## config.mk

```make
export PLATFORM = ihp-sg13g2
export DESIGN_NAME = reg_file_flat
export DESIGN_NICKNAME = d
export VERILOG_FILES = /design/src/rtl/reg_file_pkg.sv /design/src/rtl/reg_file_if.sv /design/src/rtl/reg_file.sv /design/src/flat_wrapper.sv
export SDC_FILE = /design/constraint.sdc
export NUM_CORES = 2
export LEC_CHECK = 0
export ABC_AREA = 1
export BUFFER_PORTS_ARGS = -buffer_cell sg13g2_buf_2
export CORE_ASPECT_RATIO = 1.25
export CORE_MARGIN = 25
export CORE_UTILIZATION = 60
export DETAILED_ROUTE_END_ITERATION = 10
export GPL_ROUTABILITY_DRIVEN = 0
export MAX_ROUTING_LAYER = Metal4
export PLACE_DENSITY = 0.79
export RECOVER_POWER = 50
export REMOVE_ABC_BUFFERS = 1
export SYNTH_ARGS = -nofsm -noshare
export SYNTH_HDL_FRONTEND = slang
export SYNTH_SLANG_ARGS = --single-unit
```

## constraint.sdc

```tcl
create_clock -name clk_in -period 44.7 [get_ports clk_in]
set_clock_uncertainty 0.1 [all_clocks]
set_input_delay 2.235 -clock clk_in [delete_from_list [all_inputs] [get_ports clk_in]]
set_output_delay 2.235 -clock clk_in [all_outputs]
set_load 0.01 [all_outputs]
```

## src/rtl/reg_file_pkg.sv

```systemverilog
// Shared sizing for the register file: default width/depth exponents and the
// derived sizes, reused by the interface and the core.
package reg_file_pkg;

    localparam int REG_DATA_WIDTH_POW_DEF = 6;
    localparam int REG_MEM_DEPTH_POW_DEF  = 5;
    localparam int REG_DATA_WIDTH_DEF     = 2 ** REG_DATA_WIDTH_POW_DEF;
    localparam int REG_MEM_DEPTH_DEF      = 2 ** REG_MEM_DEPTH_POW_DEF;

endpackage : reg_file_pkg

```

## src/rtl/reg_file_if.sv

```systemverilog
// Read/write port bundle of the register file: two read indices, one write port,
// and the two read data returns.
interface reg_file_if
    import reg_file_pkg::*;
#(
    parameter int REG_DATA_WIDTH_POW = REG_DATA_WIDTH_POW_DEF,
    parameter int REG_MEM_DEPTH_POW  = REG_MEM_DEPTH_POW_DEF
);

    localparam int REG_DATA_WIDTH = 2 ** REG_DATA_WIDTH_POW;

    logic [REG_MEM_DEPTH_POW-1:0] rs1_in;
    logic [REG_MEM_DEPTH_POW-1:0] rs2_in;
    logic [REG_MEM_DEPTH_POW-1:0] rd_in;
    logic [REG_DATA_WIDTH-1:0]    data_write;
    logic                         write_en;
    logic [REG_DATA_WIDTH-1:0]    reg_data1_out;
    logic [REG_DATA_WIDTH-1:0]    reg_data2_out;

    modport master (
        output rs1_in,
        output rs2_in,
        output rd_in,
        output data_write,
        output write_en,
        input  reg_data1_out,
        input  reg_data2_out
    );

    modport slave (
        input  rs1_in,
        input  rs2_in,
        input  rd_in,
        input  data_write,
        input  write_en,
        output reg_data1_out,
        output reg_data2_out
    );

endinterface : reg_file_if

```

## src/rtl/reg_file.sv

```systemverilog
// Two-read/one-write register file with a hard-wired zero register, combinational
// reads (no write bypass) and an asynchronous clear of every register.
module reg_file
    import reg_file_pkg::*;
#(
    parameter int REG_DATA_WIDTH_POW = REG_DATA_WIDTH_POW_DEF,
    parameter int REG_MEM_DEPTH_POW  = REG_MEM_DEPTH_POW_DEF
) (
    input  logic       clk_in,
    input  logic       rst_in,
    reg_file_if.slave  bus
);

    localparam int REG_DATA_WIDTH = 2 ** REG_DATA_WIDTH_POW;
    localparam int REG_MEM_DEPTH  = 2 ** REG_MEM_DEPTH_POW;

    logic [REG_DATA_WIDTH-1:0] mem_reg [REG_MEM_DEPTH];
    logic [REG_MEM_DEPTH-1:0]  wr_sel;

    // One-hot write select; entry 0 never selects, so writes to x0 vanish.
    genvar gi;
    generate
        for (gi = 0; gi < REG_MEM_DEPTH; gi++) begin : gen_wr_sel
            if (gi == 0) begin : gen_zero
                assign wr_sel[gi] = 1'b0;
            end else begin : gen_reg
                assign wr_sel[gi] = bus.write_en &&
                                    (bus.rd_in == REG_MEM_DEPTH_POW'(gi));
            end
        end
    endgenerate

    always_ff @(posedge clk_in or posedge rst_in) begin
        if (rst_in) begin
            for (int i = 0; i < REG_MEM_DEPTH; i++) begin
                mem_reg[i] <= '0;
            end
        end else begin
            for (int i = 0; i < REG_MEM_DEPTH; i++) begin
                if (wr_sel[i]) begin
                    mem_reg[i] <= bus.data_write;
                end
            end
        end
    end

    // Reads see only committed state: a same-cycle write is not forwarded.
    assign bus.reg_data1_out = (bus.rs1_in == '0) ? '0 : mem_reg[bus.rs1_in];
    assign bus.reg_data2_out = (bus.rs2_in == '0) ? '0 : mem_reg[bus.rs2_in];

endmodule : reg_file

```

## src/flat_wrapper.sv

```systemverilog
// flat-port wrapper written by rule: the top's interface ports become plain ports
module reg_file_flat import reg_file_pkg::*;
#(
    parameter int REG_DATA_WIDTH_POW = REG_DATA_WIDTH_POW_DEF,
    parameter int REG_MEM_DEPTH_POW  = REG_MEM_DEPTH_POW_DEF
)
  (clk_in, rst_in, bus_rs1_in, bus_rs2_in, bus_rd_in, bus_data_write, bus_write_en, bus_reg_data1_out, bus_reg_data2_out);
  reg_file_if #(.REG_DATA_WIDTH_POW(REG_DATA_WIDTH_POW), .REG_MEM_DEPTH_POW(REG_MEM_DEPTH_POW)) bus_i ();
  input  logic clk_in;
  input  logic rst_in;
  input wire logic [$bits(bus_i.rs1_in)-1:0] bus_rs1_in;
  input wire logic [$bits(bus_i.rs2_in)-1:0] bus_rs2_in;
  input wire logic [$bits(bus_i.rd_in)-1:0] bus_rd_in;
  input wire logic [$bits(bus_i.data_write)-1:0] bus_data_write;
  input wire logic [$bits(bus_i.write_en)-1:0] bus_write_en;
  output wire logic [$bits(bus_i.reg_data1_out)-1:0] bus_reg_data1_out;
  output wire logic [$bits(bus_i.reg_data2_out)-1:0] bus_reg_data2_out;
  assign bus_i.rs1_in = bus_rs1_in;
  assign bus_i.rs2_in = bus_rs2_in;
  assign bus_i.rd_in = bus_rd_in;
  assign bus_i.data_write = bus_data_write;
  assign bus_i.write_en = bus_write_en;
  assign bus_reg_data1_out = bus_i.reg_data1_out;
  assign bus_reg_data2_out = bus_i.reg_data2_out;
  reg_file #(.REG_DATA_WIDTH_POW(REG_DATA_WIDTH_POW), .REG_MEM_DEPTH_POW(REG_MEM_DEPTH_POW)) u_core (.clk_in(clk_in), .rst_in(rst_in), .bus(bus_i));
endmodule
```

## ihp-sg13g2_excerpts/config.mk

```make
# Some lines of ihp-sg13g2/config.mk
# A value set with ?= is a default, which the design's own settings replace.
export DONT_USE_CELLS += \
sg13g2_lgcp_1 \
sg13g2_sighold \
sg13g2_slgcp_1 \
sg13g2_dfrbp_2
export IO_PLACER_V ?= Metal2
export IO_PLACER_H ?= Metal3
export CORE_MARGIN ?= 17.5
export PLACE_DENSITY ?= 0.65
export MIN_ROUTING_LAYER    ?= Metal2
export MAX_ROUTING_LAYER    ?= Metal5
```

## ihp-sg13g2_excerpts/tech.lef

```lef
# Some lines of ihp-sg13g2/lef/sg13g2_tech.lef
LAYER Metal1
  TYPE ROUTING ;
  DIRECTION HORIZONTAL ;
  PITCH 0.42 ;
  WIDTH 0.16 ;
END Metal1
LAYER Metal2
  TYPE ROUTING ;
  DIRECTION VERTICAL ;
  PITCH 0.48 ;
  WIDTH 0.20 ;
END Metal2
LAYER Metal3
  TYPE ROUTING ;
  DIRECTION HORIZONTAL ;
  PITCH 0.42 ;
  WIDTH 0.20 ;
END Metal3
LAYER Metal4
  TYPE ROUTING ;
  DIRECTION VERTICAL ;
  PITCH 0.48 ;
  WIDTH 0.20 ;
END Metal4
LAYER Metal5
  TYPE ROUTING ;
  DIRECTION HORIZONTAL ;
  PITCH 0.42 ;
  WIDTH 0.20 ;
END Metal5
# Some lines of ihp-sg13g2/lef/sg13g2_stdcell.lef
SITE CoreSite
  CLASS CORE ;
  SIZE 0.48 BY 3.78 ;
END CoreSite
```

## ihp-sg13g2_excerpts/setRC.tcl

```tcl
# Some lines of ihp-sg13g2/setRC.tcl
# kohm/um and pF/um, for estimates until the routed wires are extracted.
set_layer_rc -layer Metal2 -resistance 2.53519E-03 -capacitance 1.69121E-04
set_layer_rc -layer Metal3 -resistance 1.54329E-03 -capacitance 1.82832E-04
set_layer_rc -layer Metal4 -resistance 6.31424E-04 -capacitance 1.66454E-04
set_layer_rc -layer Metal5 -resistance 6.84051E-04 -capacitance 8.57431E-05
set_wire_rc -signal -resistance 2.07259E-03 -capacitance 1.73072E-04
set_wire_rc -clock -resistance 2.48603E-03 -capacitance 1.44812E-04
```

## ihp-sg13g2_excerpts/cells.lib

```liberty
/* Excerpt of the cell library that the flow read, with its values unchanged. Cells: for some kinds
   of gate, the type with the most total area after synthesis. Some cells of the worst setup path
   after synthesis are included. Delay tables are given for some arcs of that path, cut to the rows
   and columns near its slews and loads. Of an arc's conditions, only those that set its delay on
   the path are kept. Further tables are examples, with their first few index points only. Other
   cells, attributes and tables are omitted. */
/* ihp-sg13g2/lib/sg13g2_stdcell_typ_1p20V_25C.lib */
library (sg13g2_stdcell_typ_1p20V_25C) {
  delay_model : table_lookup;
  capacitive_load_unit (1,pf);
  leakage_power_unit : "1pW";
  time_unit : "1ns";
  voltage_unit : "1V";
  nom_temperature : 25;
  nom_voltage : 1.2;
  operating_conditions (sg13g2_stdcell_typ_1p20V_25C) {
    process : 1;
    temperature : 25;
    voltage : 1.2;
  }
  power_lut_template (POWER_7x7ds1) {
    variable_1 : input_transition_time;
    variable_2 : total_output_net_capacitance;
  }
  lu_table_template (TIMING_DELAY_7x7ds1) {
    variable_1 : input_net_transition;
    variable_2 : total_output_net_capacitance;
  }
  power_lut_template (passive_POWER_7x1ds1) {
    variable_1 : input_transition_time;
  }
  cell (sg13g2_a22oi_1) {
    area : 10.8486;
    pin (Y) {
      direction : "output";
      function : "!((A1*A2)+(B1*B2))";
      max_capacitance : 0.3;
      timing () {
        related_pin : "A2";
        timing_sense : negative_unate;
        timing_type : combinational;
        when : "(A1 * B1)";
        cell_rise (TIMING_DELAY_7x7ds1) {
          index_1 ("0.0186, 0.0966");
          index_2 ("0.001, 0.0234, 0.039");
          values ( \
            "0.0613914, 0.19217, 0.281642", \
            "0.0914372, 0.225951, 0.315976" \
          );
        }
      }
    }
    pin (A1) {
      direction : "input";
      capacitance : 0.00310361;
    }
    pin (A2) {
      direction : "input";
      capacitance : 0.00309569;
    }
    pin (B1) {
      direction : "input";
      capacitance : 0.00303787;
    }
    pin (B2) {
      direction : "input";
      capacitance : 0.00301539;
    }
  }
  cell (sg13g2_buf_16) {
    area : 45.36;
    pin (X) {
      direction : "output";
      function : "A";
      max_capacitance : 4.8;
      timing () {
        related_pin : "A";
        timing_sense : positive_unate;
        timing_type : combinational;
        cell_fall (TIMING_DELAY_7x7ds1) {
          index_1 ("0.0186, 0.0966, 0.174");
          index_2 ("0.001, 0.3744");
          values ( \
            "0.0631229, 0.12956", \
            "0.100157, 0.167888", \
            "0.124746, 0.194519" \
          );
        }
      }
    }
    pin (A) {
      direction : "input";
      capacitance : 0.0170499;
    }
  }
  cell (sg13g2_buf_8) {
    area : 23.5872;
    pin (X) {
      direction : "output";
      function : "A";
      max_capacitance : 2.4;
      timing () {
        related_pin : "A";
        timing_sense : positive_unate;
        timing_type : combinational;
        cell_rise (TIMING_DELAY_7x7ds1) {
          index_1 ("0.0186, 0.0966");
          index_2 ("0.001, 0.1872");
          values ( \
            "0.0558704, 0.128711", \
            "0.0936785, 0.167695" \
          );
        }
      }
    }
    pin (A) {
      direction : "input";
      capacitance : 0.00856578;
    }
  }
  cell (sg13g2_dfrbpq_1) {
    area : 48.9888;
    cell_leakage_power : 510.516;
    pin (Q) {
      direction : "output";
      function : "IQ";
      max_capacitance : 0.3;
    }
    pin (CLK) {
      direction : "input";
      capacitance : 0.00276968;
      internal_power () {
        rise_power (passive_POWER_7x1ds1) {
          index_1 ("0.0186, 0.0966");
          values ( \
            "0.0110468, 0.0106605" \
          );
        }
      }
    }
    pin (D) {
      direction : "input";
      capacitance : 0.00141962;
    }
    pin (RESET_B) {
      direction : "input";
      capacitance : 0.00508666;
    }
    ff (IQ,IQN) {
      clear : "RESET_B'";
      clocked_on : "CLK";
      next_state : "D";
    }
  }
  cell (sg13g2_inv_4) {
    area : 10.8864;
    pin (Y) {
      direction : "output";
      function : "!(A)";
      max_capacitance : 1.2;
      timing () {
        related_pin : "A";
        timing_sense : negative_unate;
        timing_type : combinational;
        cell_rise (TIMING_DELAY_7x7ds1) {
          index_1 ("0.0186, 0.0966");
          index_2 ("0.001, 0.0936");
          values ( \
            "0.01671, 0.0844096", \
            "0.031066, 0.126824" \
          );
        }
      }
    }
    pin (A) {
      direction : "input";
      capacitance : 0.0112211;
    }
  }
  cell (sg13g2_nand2_1) {
    area : 7.2576;
    cell_leakage_power : 81.2456;
    pin (Y) {
      direction : "output";
      function : "!(A*B)";
      max_capacitance : 0.3;
      internal_power () {
        related_pin : "B";
        rise_power (POWER_7x7ds1) {
          index_1 ("0.0186, 0.0966, 0.174");
          index_2 ("0.001, 0.0234");
          values ( \
            "0.00191815, 0.00206323", \
            "0.00176814, 0.00192937", \
            "0.00188254, 0.00186873" \
          );
        }
      }
    }
    pin (A) {
      direction : "input";
      capacitance : 0.00288593;
    }
    pin (B) {
      direction : "input";
      capacitance : 0.00297812;
    }
  }
  cell (sg13g2_nand3_1) {
    area : 9.072;
    pin (Y) {
      direction : "output";
      function : "!(A*B*C)";
      max_capacitance : 0.3;
      timing () {
        related_pin : "A";
        timing_sense : negative_unate;
        timing_type : combinational;
        cell_fall (TIMING_DELAY_7x7ds1) {
          index_1 ("0.0186, 0.0966, 0.174");
          index_2 ("0.001, 0.0234");
          values ( \
            "0.0439296, 0.180243", \
            "0.0694206, 0.217081", \
            "0.0856332, 0.252329" \
          );
        }
      }
      timing () {
        related_pin : "B";
        timing_sense : negative_unate;
        timing_type : combinational;
        cell_rise (TIMING_DELAY_7x7ds1) {
          index_1 ("0.0186, 0.0966");
          index_2 ("0.001, 0.0234");
          values ( \
            "0.0295372, 0.0930953", \
            "0.057047, 0.136423" \
          );
        }
      }
    }
    pin (A) {
      direction : "input";
      capacitance : 0.00287977;
    }
    pin (B) {
      direction : "input";
      capacitance : 0.00300949;
    }
    pin (C) {
      direction : "input";
      capacitance : 0.00297917;
    }
  }
  cell (sg13g2_nor2_2) {
    area : 10.8864;
    pin (Y) {
      direction : "output";
      function : "!(A+B)";
      max_capacitance : 0.3;
      timing () {
        related_pin : "B";
        timing_sense : negative_unate;
        timing_type : combinational;
        cell_fall (TIMING_DELAY_7x7ds1) {
          index_1 ("0.0186, 0.0966");
          index_2 ("0.001, 0.0234");
          values ( \
            "0.0197571, 0.0476104", \
            "0.0386333, 0.0870498" \
          );
        }
      }
    }
    pin (A) {
      direction : "input";
      capacitance : 0.00580332;
    }
    pin (B) {
      direction : "input";
      capacitance : 0.00560432;
    }
  }
  cell (sg13g2_o21ai_1) {
    area : 9.072;
    cell_leakage_power : 126.64;
    pin (Y) {
      direction : "output";
      function : "!((A1+A2)*B1)";
      max_capacitance : 0.3;
    }
    pin (A1) {
      direction : "input";
      capacitance : 0.00337155;
    }
    pin (A2) {
      direction : "input";
      capacitance : 0.0033406;
    }
    pin (B1) {
      direction : "input";
      capacitance : 0.00320963;
    }
  }
}
```

After elaboration in Yosys (flattened, before gate mapping)
Cells that the tools add are included.
- memory bits (writable): 0
- logic and storage cells: 107
- latch bits: 0
- bits in read-only memories: 0
- memories kept: 0
- flip-flop bits (word level): 1984
- input port bits: 82
- eq/ne operators: 31
- mux-type cells: 8
- add/sub/neg operators: 0
- order comparisons: 2
- shifts and indexed selects: 0
- multiply operators: 0
- div/mod/pow operators: 0
- bitwise operators: 2
- reductions and logical operators: 33
- operators with widths (kind ; count):
    64-bit binary-select mux with 5-bit select ; 2
    64-bit two-way mux ; 6
    5-bit equality test (second input constant) ; 16
    5-bit by 4-bit equality test with 1-bit output (second input constant) ; 8
    1-bit logical AND ; 31
    5-bit by 3-bit equality test with 1-bit output (second input constant) ; 4
    6-bit greater-or-equal comparator (second input constant) ; 2
    5-bit inverter with 6-bit output ; 2
    5-bit by 2-bit equality test with 1-bit output (second input constant) ; 2
    5-bit logical NOT ; 2
    5-bit by 1-bit equality test with 1-bit output (second input constant) ; 1

Logic depth before layout (Yosys ltp)
- depth in word-level cells: 5
- depth in mapped cells: 14
- mapped depth without buffers: 10

Least setup slack after synthesis
OpenSTA, ideal clock, no wires.
- path type: input -> output
- start: in bus_rs1_in[0]
- end: out bus_reg_data1_out[12]
- buffers on the path: 6
- data arrival time: 3032 ps
- data required time: 42365 ps
- path slack: 39333 ps
- stages on the path: 12
- cells stage by stage: buf_16 -> inv_4 -> buf_8 -> nor2_2 -> buf_8 -> buf_16 -> buf_16 -> buf_8 -> a22oi_1 -> nand3_1 -> nand3_1 -> nand2_1
- word-level cells in the longest chain between the ends: 5
- elaborated cells on any way between the ends: 6
- RTL lines (element ; RTL line ; text):
    start, declared ; flat_wrapper.sv:11 ; input wire logic [$bits(bus_i.rs1_in)-1:0] bus_rs1_in;
    5-bit inverter with 6-bit output (not written as such) ; reg_file.sv:48 ; assign bus.reg_data1_out = (bus.rs1_in == '0) ? '0 : mem_reg[bus.rs1_in];
    64-bit binary-select mux with 5-bit select ; reg_file.sv:48 ;
    64-bit two-way mux (not written as such) (2 in series) ; reg_file.sv:48 ;
    64-bit two-way mux (*) ; reg_file.sv:48 ;
    end, declared ; flat_wrapper.sv:16 ; output wire logic [$bits(bus_i.reg_data1_out)-1:0] bus_reg_data1_out;
Every way passes the cells marked *; elsewhere a longest branch is shown, timed or not. The select of a mux whose other input is x is not followed.

Worst setup path in the final report
- start: in bus_rs2_in[1]
- end: out bus_reg_data2_out[13]
- word-level cells in the longest chain between the ends: 5
- elaborated cells on any way between the ends: 6
- RTL lines (element ; RTL line ; text):
    start, declared ; flat_wrapper.sv:12 ; input wire logic [$bits(bus_i.rs2_in)-1:0] bus_rs2_in;
    5-bit inverter with 6-bit output (not written as such) ; reg_file.sv:49 ; assign bus.reg_data2_out = (bus.rs2_in == '0) ? '0 : mem_reg[bus.rs2_in];
    64-bit binary-select mux with 5-bit select ; reg_file.sv:49 ;
    64-bit two-way mux (not written as such) (2 in series) ; reg_file.sv:49 ;
    64-bit two-way mux (*) ; reg_file.sv:49 ;
    end, declared ; flat_wrapper.sv:17 ; output wire logic [$bits(bus_i.reg_data2_out)-1:0] bus_reg_data2_out;
Marks and branches as above.

Use of the excerpt's cells after synthesis
- instances and area (cell ; count ; total area (um^2)):
    dfrbpq_1 ; 1984 ; 97193.8
    nand2_1 ; 5538 ; 40192.6
    o21ai_1 ; 2246 ; 20375.7
    nand3_1 ; 2151 ; 19513.9
    buf_8 ; 589 ; 13892.9
    buf_16 ; 42 ; 1905.1
    a22oi_1 ; 55 ; 596.7
    nor2_2 ; 25 ; 272.2
    inv_4 ; 6 ; 65.3
    types not in the excerpt (17) ; 3676 ; 30988.1
    total ; 16312 ; 224996.2

Cell delays on the worst setup path before layout
OpenSTA, ideal clock, no wires.
- path type: input -> output
- input arrival: 2.2350 ns
- arc by arc (cell ; pins ; edge in and out ; input transition (ns) ; load (pF) ; cell delay (ns) ; output arrival (ns)):
    buf_16 ; A -> X ; fall -> fall ; 0.0000 ; 0.0505 ; 0.0631 ; 2.2981
    inv_4 ; A -> Y ; fall -> rise ; 0.0248 ; 0.0087 ; 0.0237 ; 2.3217
    buf_8 ; A -> X ; rise -> rise ; 0.0178 ; 0.0387 ; 0.0702 ; 2.3919
    nor2_2 ; B -> Y ; rise -> fall ; 0.0325 ; 0.0084 ; 0.0336 ; 2.4255
    buf_8 ; A -> X ; fall -> fall ; 0.0255 ; 0.0644 ; 0.0887 ; 2.5142
    buf_16 ; A -> X ; fall -> fall ; 0.0395 ; 0.0816 ; 0.0875 ; 2.6017
    buf_16 ; A -> X ; fall -> fall ; 0.0317 ; 0.0406 ; 0.0764 ; 2.6781
    buf_8 ; A -> X ; fall -> fall ; 0.0240 ; 0.0304 ; 0.0760 ; 2.7541
    a22oi_1 ; A2 -> Y ; fall -> rise ; 0.0271 ; 0.0029 ; 0.0759 ; 2.8300
    nand3_1 ; A -> Y ; rise -> fall ; 0.0674 ; 0.0029 ; 0.0721 ; 2.9020
    nand3_1 ; B -> Y ; fall -> rise ; 0.0574 ; 0.0031 ; 0.0499 ; 2.9519
    nand2_1 ; B -> Y ; rise -> fall ; 0.0400 ; 0.0100 ; 0.0806 ; 3.0325
- data arrival time: 3.0325 ns
- data required time: 42.3650 ns
- path slack: 39.3325 ns

==> results.json <==
{
  "dieArea_um2": 439000,
  "cts.htree.levels": 6,
  "leakage_uw": 9.92,
  "clk_path_buf_depth": 4,
  "hold_class": "register to register",
  "io_pins": 210,
  "ff2ff_path_depth": 2,
  "crit_type": "input pin to output pin",
  "areaGrowthSynthToFinish_pct": 3.74,
  "route.detailed.drc": 0,
  "cts_root_buffer": "buf_16",
  "largest_register_ffs": 1984,
  "arrival_ns": 5.45,
  "drv_cap": 0,
  "slowest_stage": "buf_1",
  "relSlewSlack_pct": 66.3,
  "drtIter0Drc": 11582,
  "portBuffers": 209,
  "synth.yosys.warnings": 1,
  "worst_ep_required_time_ns": 42.37,
  "grt_use_total_pct": 22.6,
  "end_kind": "output pin",
  "drive_gt1_share_pct": 3.31,
  "critPathMaxStageDelay_ns": 0.35,
  "ys_ff_latch": 1984,
  "drv_fanout": 1,
  "grt_pass1_wl_um": 859000,
  "timing.fmax_mhz": 128,
  "synth_cells": 16312,
  "start_util_pct": 60.4,
  "wire_per_inst_um": 33.0,
  "antenna_left": 0,
  "core_um2": 372000,
  "n_antenna_cell": 0,
  "synth_area_um2": 225000,
  "yosysUniqueCellTypes": 26,
  "crit_buf_inv": 12,
  "antenna_found_initial": 2,
  "ys.flop_type": "dfrbpq_1",
  "fin_crit_sh_pct": 17.4,
  "routed-via-count": 122301,
  "syn-mean-instance-area_um2": 13.8,
  "cp_max_fo": 8,
  "clk_pin_slew_ns": 0.02,
  "setup_ws_ns": 36.91,
  "dpl_cell_area_um2": 218000,
  "fin_setup_tns_ns": 0,
  "gr-total-overflow": 0,
  "clkSinkCount": 1984,
  "dp_hpwl_um": 445000,
  "critical_path.top_delay_family": "buffers and inverters",
  "setup_violations": 0,
  "crit_cells": 18,
  "drtPass1Iterations": 5,
  "layout.nets": 17784,
  "ir_worst_vdd_mv": 2.54,
  "hold_ws_ns": 0.186,
  "numCtsBuffers": 329,
  "rsz0062_at_grt": "false",
  "cts_hold_buf": 0,
  "fp.dieW_um": 598,
  "insertion_delay_ns": 0.46,
  "cp_cell_sequence": "buf_2 -> buf_1 -> buf_1 -> buf_1 -> buf_1 -> buf_1 -> buf_1 -> buf_1 -> buf_1 -> buf_1 -> buf_1 -> nor2_1 -> nand3_1 -> nand3_1 -> nand2_1 -> nand2_1 -> nand2_1 -> buf_2",
  "min_path_cells": 2,
  "final_area_um2": 233000,
  "post-cts-setup-buffers": 0,
  "place_ws_ns": 36.97,
  "drv_slew": 0,
  "yosysTopAreaCell": "dfrbpq_1",
  "tritoncts": "done",
  "grt_pass1_vias": 111687,
  "failed_checks": "max-fanout violations",
  "die_y_um": 735,
  "nWellTaps": 0,
  "yosys-top-cells-area": "dfrbpq_1 (43%), nand2_1 (18%), o21ai_1 (9.1%)",
  "cts_resized": 0,
  "power.density_nw_per_um2": 22.8,
  "wl_um": 585000,
  "cp-start-kind": "input pin",
  "nFillCells": 19690,
  "path_common_cell": "buf_1",
  "synth-seq-area-share_pct": 43.2,
  "final_util_pct": 62.7,
  "rows": 180,
  "finalCriticalPeriod_ns": 7.79,
  "outcome": "complete, but fails checks",
  "grt_max_degree": 17,
  "vias_per_cell": 6.91,
  "worst_pin_slew_ns": 0.846,
  "final-hold-violation-count": 0,
  "synth_top_area_share_pct": 43.2
}
==> power breakdown <==
group	internal [µW]	switching (µW)	total, µW
Clock	1100	565	1670
Combinational	242	407	650
Sequential	2830	163	3000
Total	4170	1130	5320
==> synth_stat cells, types with 9 or more instances <==
library cell     n
a21oi_1        665
a22oi_1         55
and2_1          20
buf_1          227
buf_16          42
buf_2          178
buf_4          458
buf_8          589
dfrbpq_1      1984
inv_1         1061
nand2_1       5538
nand2b_1       388
nand3_1       2151
nand3b_1        23
nand4_1          9
nor2_1         442
nor2_2          25
nor2b_1         90
nor3_1          82
o21ai_1       2246
==> worst register-to-register path: stages (launching register included) <==
cell	delay [ns]
dfrbpq_1	0.21
nand2_1	0.09
o21ai_1	0.08
==> cells by family (layout without fill, tap and decap cells) <==
logic type,after synthesis,in the layout,synth area share [%]
AND/OR/NAND/NOR,8786,8786,30.7
AO/OA/AOI/OAI,2974,2974,12.1
buffers and inverters,2568,3964,14.0
flip-flops,1984,1984,43.2
==> worst paths after layout <==
path | start | end | slack, ns
setup / recovery | bus_rs2_in[1] | bus_reg_data2_out[13] | 36.91
hold / removal | u_core.mem_reg[1254]$_DFFE_PP0P_ | u_core.mem_reg[1254]$_DFFE_PP0P_ | 0.19
setup reg to reg | u_core.mem_reg[1152]$_DFFE_PP0P_ | u_core.mem_reg[1152]$_DFFE_PP0P_ | 44.07
hold reg to reg | u_core.mem_reg[1254]$_DFFE_PP0P_ | u_core.mem_reg[1254]$_DFFE_PP0P_ | 0.19
max in group asynchronous | rst_in | u_core.mem_reg[1089]$_DFFE_PP0P_ | 39.44
min in group asynchronous | rst_in | u_core.mem_reg[1891]$_DFFE_PP0P_ | 2.28
==> cell usage in the layout (no fill, tap or decap), drive strengths merged <==
master  instances
a21oi         673
and3            2
o21ai        2246
and2           20
nor2          467
nand2        5546
buf          2890
nand4           9
nand3        2151
a22oi          55
nor2b          90
nand3b         23
inv          1074
dfrbpq       1984
nor3           90
nand2b        388
==> final cells by class <==
cell class                 instances  area [µm²]  share of cell area [%]
multi-input combinational      11760       96100                    41.2
clock buffer                     337       15300                    6.55
sequential                      1984       97200                    41.6
inverter                        1074        5880                    2.52
timing repair buffer            2553       18900                    8.10
==> stage by stage <==
step	cells	total power [µW]
after floorplan	14818	3730
after global placement	17371	3610
after detailed placement	17371	3630
after CTS	17708	5280
after global routing	17708	5460
final	17708	5320
==> per-layer routing <==
layer / share of wire (%) / routed length (µm) / track usage, % / vias to the layer above
Metal1: - / - / - / 56909
Metal3: 45 / 262000 / 26.3 / 8336
Metal4: 12 / 67800 / 1.80 / 0
Metal5: 0 / 0 / - / -
Metal2: 44 / 255000 / 38.7 / 57056
No activity file was read; power rests on OpenSTA's default activity.
